==> config.mk <==
export PLATFORM = asap7
export DESIGN_NAME = regfile_sb
export DESIGN_NICKNAME = d
export VERILOG_FILES = /design/src/rtl/regfile_sb.sv
export SDC_FILE = /design/constraint.sdc
export NUM_CORES = 1
export LEC_CHECK = 0
export BUFFER_PORTS_ARGS = -buffer_cell BUFx4_ASAP7_75t_R
export CORE_MARGIN = 0.75
export CORE_UTILIZATION = 55
export CORNER = TC
export DETAILED_ROUTE_END_ITERATION = 10
export PLACE_DENSITY_LB_ADDON = 0.25
export SYNTH_ARGS = -nofsm -noshare
export SYNTH_HDL_FRONTEND = slang
export SYNTH_SLANG_ARGS = --single-unit
==> constraint.sdc <==
# times in ps, capacitances in fF
create_clock -name clock -period 480 [get_ports clock]
set_input_delay 24 -clock clock [delete_from_list [all_inputs] [get_ports clock]]
set_output_delay 24 -clock clock [all_outputs]
set_load 0.5 [all_outputs]
==> src/rtl/regfile_sb.sv <==
// Multi-port register file with pending-write scoreboard; r0 reads zero and is never busy.
// Optional write-to-read forwarding when REGFILE_SB_BYPASS_EN is defined.
module regfile_sb #(
  parameter int unsigned DATA_W = 16,
  parameter int unsigned ADDR_W = 3,
  parameter int unsigned NUM_RD = 4,
  parameter int unsigned NUM_WR = 2
) (
  input  logic                     clock,
  input  logic                     reset,
  input  logic [NUM_RD*ADDR_W-1:0] rd_addr,
  output logic [NUM_RD*DATA_W-1:0] rd_data,
  output logic [NUM_RD-1:0]        rd_busy,
  input  logic [NUM_WR-1:0]        wr_en,
  input  logic [NUM_WR*ADDR_W-1:0] wr_addr,
  input  logic [NUM_WR*DATA_W-1:0] wr_data,
  input  logic [NUM_WR-1:0]        iss_en,
  input  logic [NUM_WR*ADDR_W-1:0] iss_addr
);

  localparam int unsigned NREG = 2 ** ADDR_W;

  logic [DATA_W-1:0] r_regs [NREG];
  logic [NREG-1:0]   r_busy;

  // Later non-blocking assignments override earlier ones: higher write port wins,
  // and the set loop follows the clear loop so issue beats writeback.
  always_ff @(posedge clock) begin
    if (reset) begin
      for (int unsigned i = 0; i < NREG; i++) r_regs[i] <= '0;
      r_busy <= '0;
    end else begin
      for (int unsigned j = 0; j < NUM_WR; j++) begin
        if (wr_en[j] && (wr_addr[j*ADDR_W +: ADDR_W] != '0)) begin
          r_regs[wr_addr[j*ADDR_W +: ADDR_W]] <= wr_data[j*DATA_W +: DATA_W];
          r_busy[wr_addr[j*ADDR_W +: ADDR_W]] <= 1'b0;
        end
      end
      for (int unsigned j = 0; j < NUM_WR; j++) begin
        if (iss_en[j] && (iss_addr[j*ADDR_W +: ADDR_W] != '0))
          r_busy[iss_addr[j*ADDR_W +: ADDR_W]] <= 1'b1;
      end
    end
  end

  always_comb begin
    rd_data = '0;
    rd_busy = '0;
    for (int unsigned k = 0; k < NUM_RD; k++) begin
      if (rd_addr[k*ADDR_W +: ADDR_W] != '0) begin
        rd_data[k*DATA_W +: DATA_W] = r_regs[rd_addr[k*ADDR_W +: ADDR_W]];
        rd_busy[k]                  = r_busy[rd_addr[k*ADDR_W +: ADDR_W]];
`ifdef REGFILE_SB_BYPASS_EN
        for (int unsigned j = 0; j < NUM_WR; j++) begin
          if (wr_en[j] && (wr_addr[j*ADDR_W +: ADDR_W] == rd_addr[k*ADDR_W +: ADDR_W])) begin
            rd_data[k*DATA_W +: DATA_W] = wr_data[j*DATA_W +: DATA_W];
            rd_busy[k]                  = 1'b0;
          end
        end
`endif
      end
    end
  end

endmodule

After elaboration in Yosys (flattened, before gate mapping)
Memories as Yosys holds them, arrays and structs flattened.
Index checks and enable logic that the tools add are counted.
{ "word_totals": {"regBits": 8, "ramBits": 128, "output_inout_bits": 68, "wordCells": 83, "memories": 1} }
{ "classes": {"magnitude_cmp": 12, "muxes": 45, "bitwise": 6, "reduce_logical": 18} }
{ "memory_table": {"columns": ["memory", "depth", "word_bits", "read_ports", "rd_clocked_by_memory_dff", "wr", "line", "rtl"], "rows": [
  ["r_regs", 8, 16, 4, 0, 8, "23", "logic [DATA_W-1:0] r_regs [NREG];"]
]} }
{ "op_table": {"columns": ["cell", "count"], "rows": [
  ["$mux W16", 6],
  ["$mux W8", 7],
  ["$lt A3 B4 Y1 const B", 8],
  ["$reduce_or A16 Y1", 2],
  ["$reduce_bool A3 Y1", 8],
  ["$mux W1", 22],
  ["$and A8 B8 Y8", 2],
  ["$not A8 Y8", 2],
  ["$or A8 B8 Y8", 2],
  ["$bmux W1 S3", 4],
  ["$demux W1 S3", 4],
  ["$ge A3 B1 Y1 const B", 4],
  ["$logic_and A1 B1 Y1", 8],
  ["$mux W3", 2]
]} }

Logic depth before layout (Yosys ltp)
Gate-level depths: netlist of run 1.
{ "depth": {"depth_word": 16, "depth_mapped": 8, "depth_no_buf": 4} }

Worst setup path after synthesis of run 1
OpenSTA, ideal clock, no wires.
{ "synth_path": {"path_kind": "input-to-output", "from": "input rd_addr[7]", "to": "output rd_busy[2]", "arrival_ps": 189.3, "setup_slack_ps": 266.7, "path_stages": 6, "path_buffers": 3, "cell_sequence": "BUFx2 > BUFx3 > BUFx2 > OA211x2 > OR3x1 > OA21x2"} }
{ "synth_via": {"elab_chain_cells": 3, "word_cells_on_any_way": 4} }
{ "synth_rtl": {"columns": ["item", "line", "rtl"], "rows": [
  ["from (decl)", "11", "input logic [NUM_RD*ADDR_W-1:0] rd_addr,"],
  ["$bmux W1 S3", "52", "rd_busy[k] = r_busy[rd_addr[k*ADDR_W +: ADDR_W]];"],
  ["$mux W1 (not written as such)", "52", null],
  ["$mux W1 *", "50", "if (rd_addr[k*ADDR_W +: ADDR_W] != '0) begin"],
  ["to (decl)", "13", "output logic [NUM_RD-1:0] rd_busy,"]
]} }
Every way passes the cells marked *; elsewhere a longest branch is shown, timed or not. The select of a mux whose other input is x is not followed.

Worst setup path in the final report of run 1
{ "layout_path": {"from": "input rd_addr[0]", "to": "output rd_data[15]"} }
{ "layout_via": {"elab_chain_cells": 2, "word_cells_on_any_way": 3} }
{ "layout_rtl": {"columns": ["item", "line", "rtl"], "rows": [
  ["$mem_v2 Z8 W16 or $reduce_bool A3 Y1 (tied branches)", null, null],
  ["$mux W16 *", "50", null],
  ["to (decl)", "12", "output logic [NUM_RD*DATA_W-1:0] rd_data,"]
]} }
Every way passes the cells marked *; elsewhere a longest branch is shown, timed or not.

==> impl_summary.md, run 1 <==
Drt
In this run, the number of DRC markers left after iteration 0 of detailed routing was 620. The wire length on M2 is 1730 microns. Once detail routing completed, the nets flagged for antenna violations numbered 0. The total via count in the routed design is 15300. Summed over all nets, wire length on M3 after detailed routing comes to 2230 microns. The number of remaining DRC errors is 0. Dividing the detail-routed wire length by the instance count gives 3.07 microns. Before antenna repair, the detailed router went through 5 iterations. The routed wire length on M4 is 916 microns.

Summed over all layers, the routed wires come to 5110 microns. Using the TritonRoute via totals, the vias-per-cell ratio works out to 9.19.

Timing
The setup skew after layout is 0 ps. After layout, the minimum clock period comes to 331 ps. The setup TNS after final layout is 0 ps. For the pin with the worst max-slew slack, the measured transition is 210 ps. The number of pins exceeding their max-slew limit in the final report came to 0. The maximum achievable frequency is 3.03 GHz. The hold violation count in the final report is 0. Setup repair after global routing left no endpoint under its margin.

The worst pin sits at a relative slew slack of 34.4%. Of the available clock period, the critical path in the final layout requires 68.9%. The setup-violating endpoint count in the final report is 0.

Global route
The number of global-route vias before repair is 12700. The maximum number of pins on one net before global-route repair is 70. The global routing usage summed across all routing layers is 17.3%. The wire length of the first global-routing pass is 7430 microns.

The total congestion overflow after global routing is 0.

Logic synthesis
The number of synthesized register bits is 119. The average instance in the mapped netlist occupies 0.114 sq um. The post-synthesis net count is 1497.

The number of distinct library cell variants in the gate-level netlist after synthesis is 33. Synthesis produced a netlist whose cell count is 1435. The sequential element share of the synthesized area is 21.2%. The synthesized design devotes to its leading area cell type 21.2% of total area. The summed instance area of the synthesized netlist is 163 sq um.

The cell taking the most area after synthesis is DFFHQNx1. After synthesis, the cell types taking the most area are DFFHQNx1, OA211x2, NAND2x1, AO21x1, OA21x2. The Yosys warning count is 1.

Clocking
After clock tree synthesis, the clock-pin slew on the worst setup and hold paths is 15 ps. The number of clock buffers added by TritonCTS is 17. The cell sitting at the root of the clock tree is a BUFx4. The TritonCTS clock tree is done. The maximum clock insertion buffer count is 2. In this run the number of H-tree levels came out at 4. The number of clock sinks seen by CTS is 119. The later pin in the worst-skew pair is clocked with a latency of 84 ps.

Floorplan
The die span in x is 18.7 microns. The starting density of the core is 55.8%. The area of the die is 351 sq um.

After floorplanning, the core was divided into 63 placement rows. For this design the top-level I/O count stands at 130. The area of the placeable core is 293 sq um.

The die outline height is 18.7 microns.

Outcome
The run finished with clean final reports.

Worst setup path
The data arrival time of the critical path is 307 ps. The standard cell with the maximum stage delay on the critical path is INVx1. By instance count, the cell type seen most on the critical path is BUFx4. The critical path in this run is classified as primary input to output port. The maximum fanout along the worst path is 43. Grouping stages by cell kind, the critical path spends the most delay in buffers and inverters. The endpoint class of the critical path is an output port.

The signal on the critical path passes through BUFx4 > INVx1 > AND2x2 > AO221x1 > OA21x2 > BUFx4. At the worst endpoint, the required time is 456 ps. The maximum single-stage delay on the critical path is 77 ps.

Together, buffers and inverters on the worst path number 3. The nature of the critical path startpoint is a primary input.

Place
In this run the tool buffered the top-level ports with 129 buffer cells. Routability-driven placement finished with a final weighted congestion of 0.653. Once detailed placement completed, the half-perimeter wirelength came to 3600 microns.

Power
Summing internal, switching and leakage power gives 1.06 mW. For this design the ratio of total power to cell area is 5860 nW/um^2. The reported leakage power is 150 nW. The largest voltage drop on the vdd net is 2.67 mV.

Layout
Compared with the post-synthesis result, the final layout area differs by 10.7%. The filler cell count is 1582. The final net count is 1585.

The antenna diode instance count is 0. The share of layout cells above drive strength 1 is 39.3%.

Worst hold path
The path class of the lowest-slack min-delay path is primary input to register.

Job
Max-cap violations in this run came to 0.
## sequential cells by signal, indices dropped and copies added, names as in the netlist
signal  count
r_regs    112
r_busy      7
## logic make-up after synthesis
kind of cell / Yosys count / synth area share [%]
AND/OR/NAND/NOR: 394 / 22.4
buffers and inverters: 302 / 11.9
AO/OA/AOI/OAI: 620 / 44.4
flip-flops: 119 / 21.2
## tightest hold or removal path, stage by stage
cell	delay, ps
BUFx2	13
BUFx4	31
AO21x1	19
AOI221x1	10
## Yosys cell counts, drive strengths merged
master and number:
NAND2 196, OA211 193, INV 152, BUF 150
AO21 142, OA21 120, DFFHQN 119, OR3 61
OAI21 34, AOI211 32, AOI221 32, AO221 30
NOR2 29, AND2 27, AOI21 20, AND3 18
AND4 17, AND5 17, AOI22 16, OR5 16
OR4 11, NOR3 2, OA31 1
## path summary, 6_finish.rpt
path	slack, ps	startpoint	depth (start not counted)	endpoint
max reg2reg	312	r_regs[1][1]$_DFFE_PP_	3	r_regs[1][1]$_DFFE_PP_
min reg2reg	60	r_regs[6][8]$_DFFE_PP_	1	r_regs[6][8]$_DFFE_PP_
max	149	rd_addr[0]	6	rd_data[15]
min	3	reset	4	r_regs[5][15]$_DFFE_PP_
## timing repair
item                                   4_1_cts  5_1_grt
setup buffers                                0        0
gates resized for setup                      0        0
endpoints found under the hold margin      118        4
hold buffers                                77        4
## per-stage QoR
step	hold WS (ps)	instances	util, %	cell area, sq um	setup WS [ps]
after floorplan	32.6	1435	-	163	267
after global placement	58.0	1549	57.5	169	155
after detailed placement	58.7	1549	57.5	169	155
after CTS	0.341	1658	61.7	181	156
after global routing	1.39	1662	61.8	181	144
final	3.37	1662	61.8	181	149
## routing by layer
layer / vias up / GRT usage, % / share of wire (%)
M4: 201 / 6.06 / 18
M7: - / 0 / 0.020
M3: 1764 / 32.0 / 44
M2: 7886 / 41.9 / 34
M1: 5410 / - / -
M5: 4 / 4.50 / 4.3
M6: 2 / 0 / 0.078
## power by group
group / switching (mW) / leakage [nW] / internal, mW / total (mW)
Sequential: 0.0339 / 26.8 / 0.318 / 0.352
Combinational: 0.153 / 114 / 0.163 / 0.316
Clock: 0.140 / 9.37 / 0.252 / 0.392
## final cells by class
cell class,count,area [sq um],area share (%)
Multi-Input combinational cell,1014,109,60.4
Sequential cell,119,34.7,19.2
Timing Repair Buffer,219,20.0,11.1
Inverter,152,6.81,3.76
Clock buffer,24,5.51,3.05
Tap cell,126,3.67,2.03
Clock inverter,8,0.991,0.548
## cell usage in the layout, fill, tap and decap left out, types with 4 or more instances in the layout
| cell type | count |
|---|---|
| AND3x1 | 17 |
| DFFHQNx1 | 119 |
| AOI221x1 | 32 |
| OR3x1 | 61 |
| INVx5 | 4 |
| OA211x2 | 193 |
| BUFx4 | 130 |
| OR5x1 | 16 |
| AND2x2 | 23 |
| AOI211x1 | 32 |
| NAND2x1 | 196 |
| BUFx24 | 4 |
| BUFx3 | 7 |
| AO221x1 | 30 |
| OA21x2 | 120 |
| AOI21x1 | 20 |
| AND5x1 | 16 |
| AND2x4 | 4 |
| BUFx2 | 82 |
| INVx2 | 5 |
| OR4x1 | 11 |
| AO21x1 | 142 |
| INVx1 | 145 |
| OAI21x1 | 34 |
| AND4x1 | 16 |
| BUFx10 | 18 |
| NOR2x1 | 29 |
| AOI22x1 | 16 |
Note: power is estimated with default switching activity, not from simulation.
==> run 2: changes to the inputs <==
==> constraint.sdc (replaced) <==
# times in ps, capacitances in fF
create_clock -name clock -period 310 [get_ports clock]
set_input_delay 15.5 -clock clock [delete_from_list [all_inputs] [get_ports clock]]
set_output_delay 15.5 -clock clock [all_outputs]
set_load 0.5 [all_outputs]
==> run 2 against run 1 <==
Net effect:
- total power rose by 56%
- sequential share of layout area decreased by 0.35 points
- final cell count is 3.4% higher
- utilization grew 1.9 points
- final area is 3.1% higher
- register-to-register slack worse by 170 ps
- die area unchanged
- first-iteration DRC count down 9.7%
- sequential power up 56%
- wire length is 1.4% higher
- hold slack worse by 1.3 ps
==> impl_summary.md, run 2 (synthesis gave the netlist of run 1 again) <==
Worst hold path
The path class of the lowest-slack min-delay path is primary input to register. The hold-critical path depth is 4 (unchanged).

Global route
The maximum number of pins on one net before global-route repair is 65 (-7.1%). The wire length of the first global-routing pass was 7460 microns (+0.35%). The number of global-route vias before repair came to 12900 (+1.1%). The global routing usage summed across all routing layers is 17.4% (+0.16 points). The total congestion overflow after global routing is 0 (unchanged).

Worst setup path
The critical path data required time is 295 ps (-162 ps). The endpoint class of the critical path is an output port. The data arrival time of the critical path is 290 ps (-17 ps). The cell count of the worst reg-to-reg path is 4 (+1). The maximum single-stage delay on the critical path is 75 ps (-2 ps). The setup path with the least slack is of type register to output port.

The maximum fanout along the worst path is 4 (-91%). STA classifies the critical path startpoint as a register. The largest individual stage delay along the critical path comes from the cell DFFHQNx1.

Walking the worst path, the cells encountered are INVx1 > OA211x2 > OR3x1 > OA21x2 > BUFx4.

Power
The fraction of power spent switching nets was 30.0% (-0.73 points). The areal power density over the cells is 8870 nW/um^2 (+51%). The fraction of power consumed by the clock network is 36.3% (-0.7 points). The relative contribution of sequential cells to total power is 33.2% (about the same).

The reported leakage power is 159 nW (+5.7%). The net switching power figure is 0.497 mW (+52%). The design internal power is 1.16 mW (+58%). The largest voltage drop on the vdd net is 5.33 mV (+100%).

The combinational power share was 30.5% (+0.7 points).

Timing
Setup repair after global routing left no endpoint under its margin. The setup skew after layout is 0 ps (unchanged). The worst max-slew margin expressed relative to the limit is 53.4% (+19 points).

The maximum achievable frequency is 3.27 GHz. The number of pins exceeding their max-slew limit in the final report is 0 (unchanged). The clock period minus worst slack is 305 ps.

The setup-violating endpoint count in the final report is 0 (unchanged). The actual slew at the worst max-slew pin was 149 ps (-60.8 ps). The final clock period utilization by the worst path is 98.5%.

The setup TNS after final layout is 0 ps (unchanged). The final hold slack came to 2.05 ps (-1.32 ps). The hold violation count in the final report is 0 (unchanged).

Layout
The top cell types in the final layout, fill and taps aside, are NAND2x1, OA211x2, INVx1. In the final layout, the registers with the most flip-flops are r_regs (112), r_busy (7). The most common cell after layout, fill and taps aside is NAND2x1. The final non-filler cell area came to 186 sq um (+3.1%). r_regs holds more flip-flops than any other register.

Relative to the synthesized area, the layout overhead comes to 14.1%. The antenna diode instance count was 0 (unchanged). The number of flip-flops under the largest register name is 112 (unchanged). The share of layout cells above drive strength 1 came to 43.2% (+3.9 points). The final net count is 1642 (+3.6%).

Drt
The detailed-routing iteration count for the pre-antenna-repair pass was 5 (unchanged). The final wirelength is 5180 microns (+1.4%). The via density per instance came to 9.18 (-0.10%). The number of nets with antenna violations after detailed routing is 0 (unchanged). The total via count in the routed design is 15800 (+3.3%). The starting DRC count in detailed routing is 560 (-9.7%). The mean routed wirelength per cell is 3.01 microns (-1.9%). The number of remaining DRC errors is 0 (unchanged).

Clocking
The clock-pin slew reported for the worst setup and hold paths after clock tree synthesis is 15 ps (about the same). The maximum clock insertion buffer count was 2 (unchanged). The TritonCTS clock tree is done.

The clock tree root buffer cell is BUFx4. The H-tree level count is 4 (unchanged). The number of clock buffers inserted by TritonCTS is 17 (unchanged).

The number of setup buffers added after CTS is 0 (unchanged). The number of clock sinks seen by CTS is 119 (unchanged). The clock latency of the later-clocked register in the worst-skew pair is 85 ps (about the same).

Floorplan
The die outline height was 18.7 microns (unchanged). The area of the die is 351 sq um (unchanged). The area of the placeable core is 293 sq um (unchanged).

The number of I/O pins is 130 (unchanged). The starting density of the core is 55.8% (unchanged). The die span in x is 18.7 microns (unchanged).

The row count is 63 (unchanged).

Place
The sum of net half-perimeters after detailed placement is 3670 microns (+2.1%). The count of input and output buffers is 129 (unchanged). The routability-driven placement congestion ratio is 0.633 (-3.1%). The post-place instance area was 172 sq um (+2.1%).

Job
The max-cap check violation count is 0 (unchanged).

Outcome
The run finished with clean final reports.
-- run 2: metal layers --
metal  track usage (%)  vias to the layer above  routed length, microns
M2                42.3                     8215                    1810
M4                5.35                      219                     851
M6                   0                        0                       9
M7                   0                        -                       0
M5                4.41                       18                     202
M1                   -                     5524                       -
M3                33.1                     1789                    2300
-- run 2: what timing repair did --
| item | CTS | global route |
|---|---|---|
| hold endpoints to repair | 118 | 4 |
| setup endpoints to repair | 0 | 37 |
| hold buffers | 104 | 3 |
| gates resized for setup | 0 | 28 |
-- run 2: worst max-delay path, delay by kind of cell, from the launching register on --
kind                   cells  cell delay [ps]
flip-flops                 1               75
AO/OA/AOI/OAI              2               53
buffers and inverters      2               47
AND/OR/NAND/NOR            1               29
-- run 2: power by group through the flow --
stage	Sequential [mW]	Combinational, mW	Clock, mW
after global routing	0.549	0.521	0.610
after global placement	0.556	0.466	0
after CTS	0.544	0.496	0.597
after detailed placement	0.557	0.470	0
after floorplan	0.538	0.366	0
final	0.549	0.504	0.601
-- run 2: final timing paths --
path	end	start	slack (ps)
hold / removal	r_regs[6][11]$_DFFE_PP_	wr_data[11]	2
hold reg to reg	r_regs[6][8]$_DFFE_PP_	r_regs[6][8]$_DFFE_PP_	59
setup / recovery	rd_data[25]	r_regs[6][9]$_DFFE_PP_	5
setup reg to reg	r_busy[1]$_SDFF_PP0_	r_busy[1]$_SDFF_PP0_	145
-- run 2: cell type report --
class | count | area, sq um
Multi-Input combinational cell | 1014 | 109
Fill cell | 1552 | 107
Sequential cell | 119 | 35.1
Timing Repair Buffer | 276 | 25.5
Inverter | 152 | 6.81
Clock buffer | 25 | 5.72
Tap cell | 126 | 3.67
Clock inverter | 6 | 0.496
-- run 2: through the flow --
| stage | utilization [%] | setup slack [ps] | instances | power, mW |
|---|---|---|---|---|
| after global routing | 63.6 | 0.103 | 1718 | 1.68 |
| after global placement | 58.7 | 59.2 | 1580 | 1.02 |
| after detailed placement | 58.7 | 57.5 | 1580 | 1.03 |
| final | 63.6 | 4.51 | 1718 | 1.65 |
| after CTS | 63.4 | 0.109 | 1715 | 1.64 |
| after floorplan | - | 113 | 1435 | 0.904 |
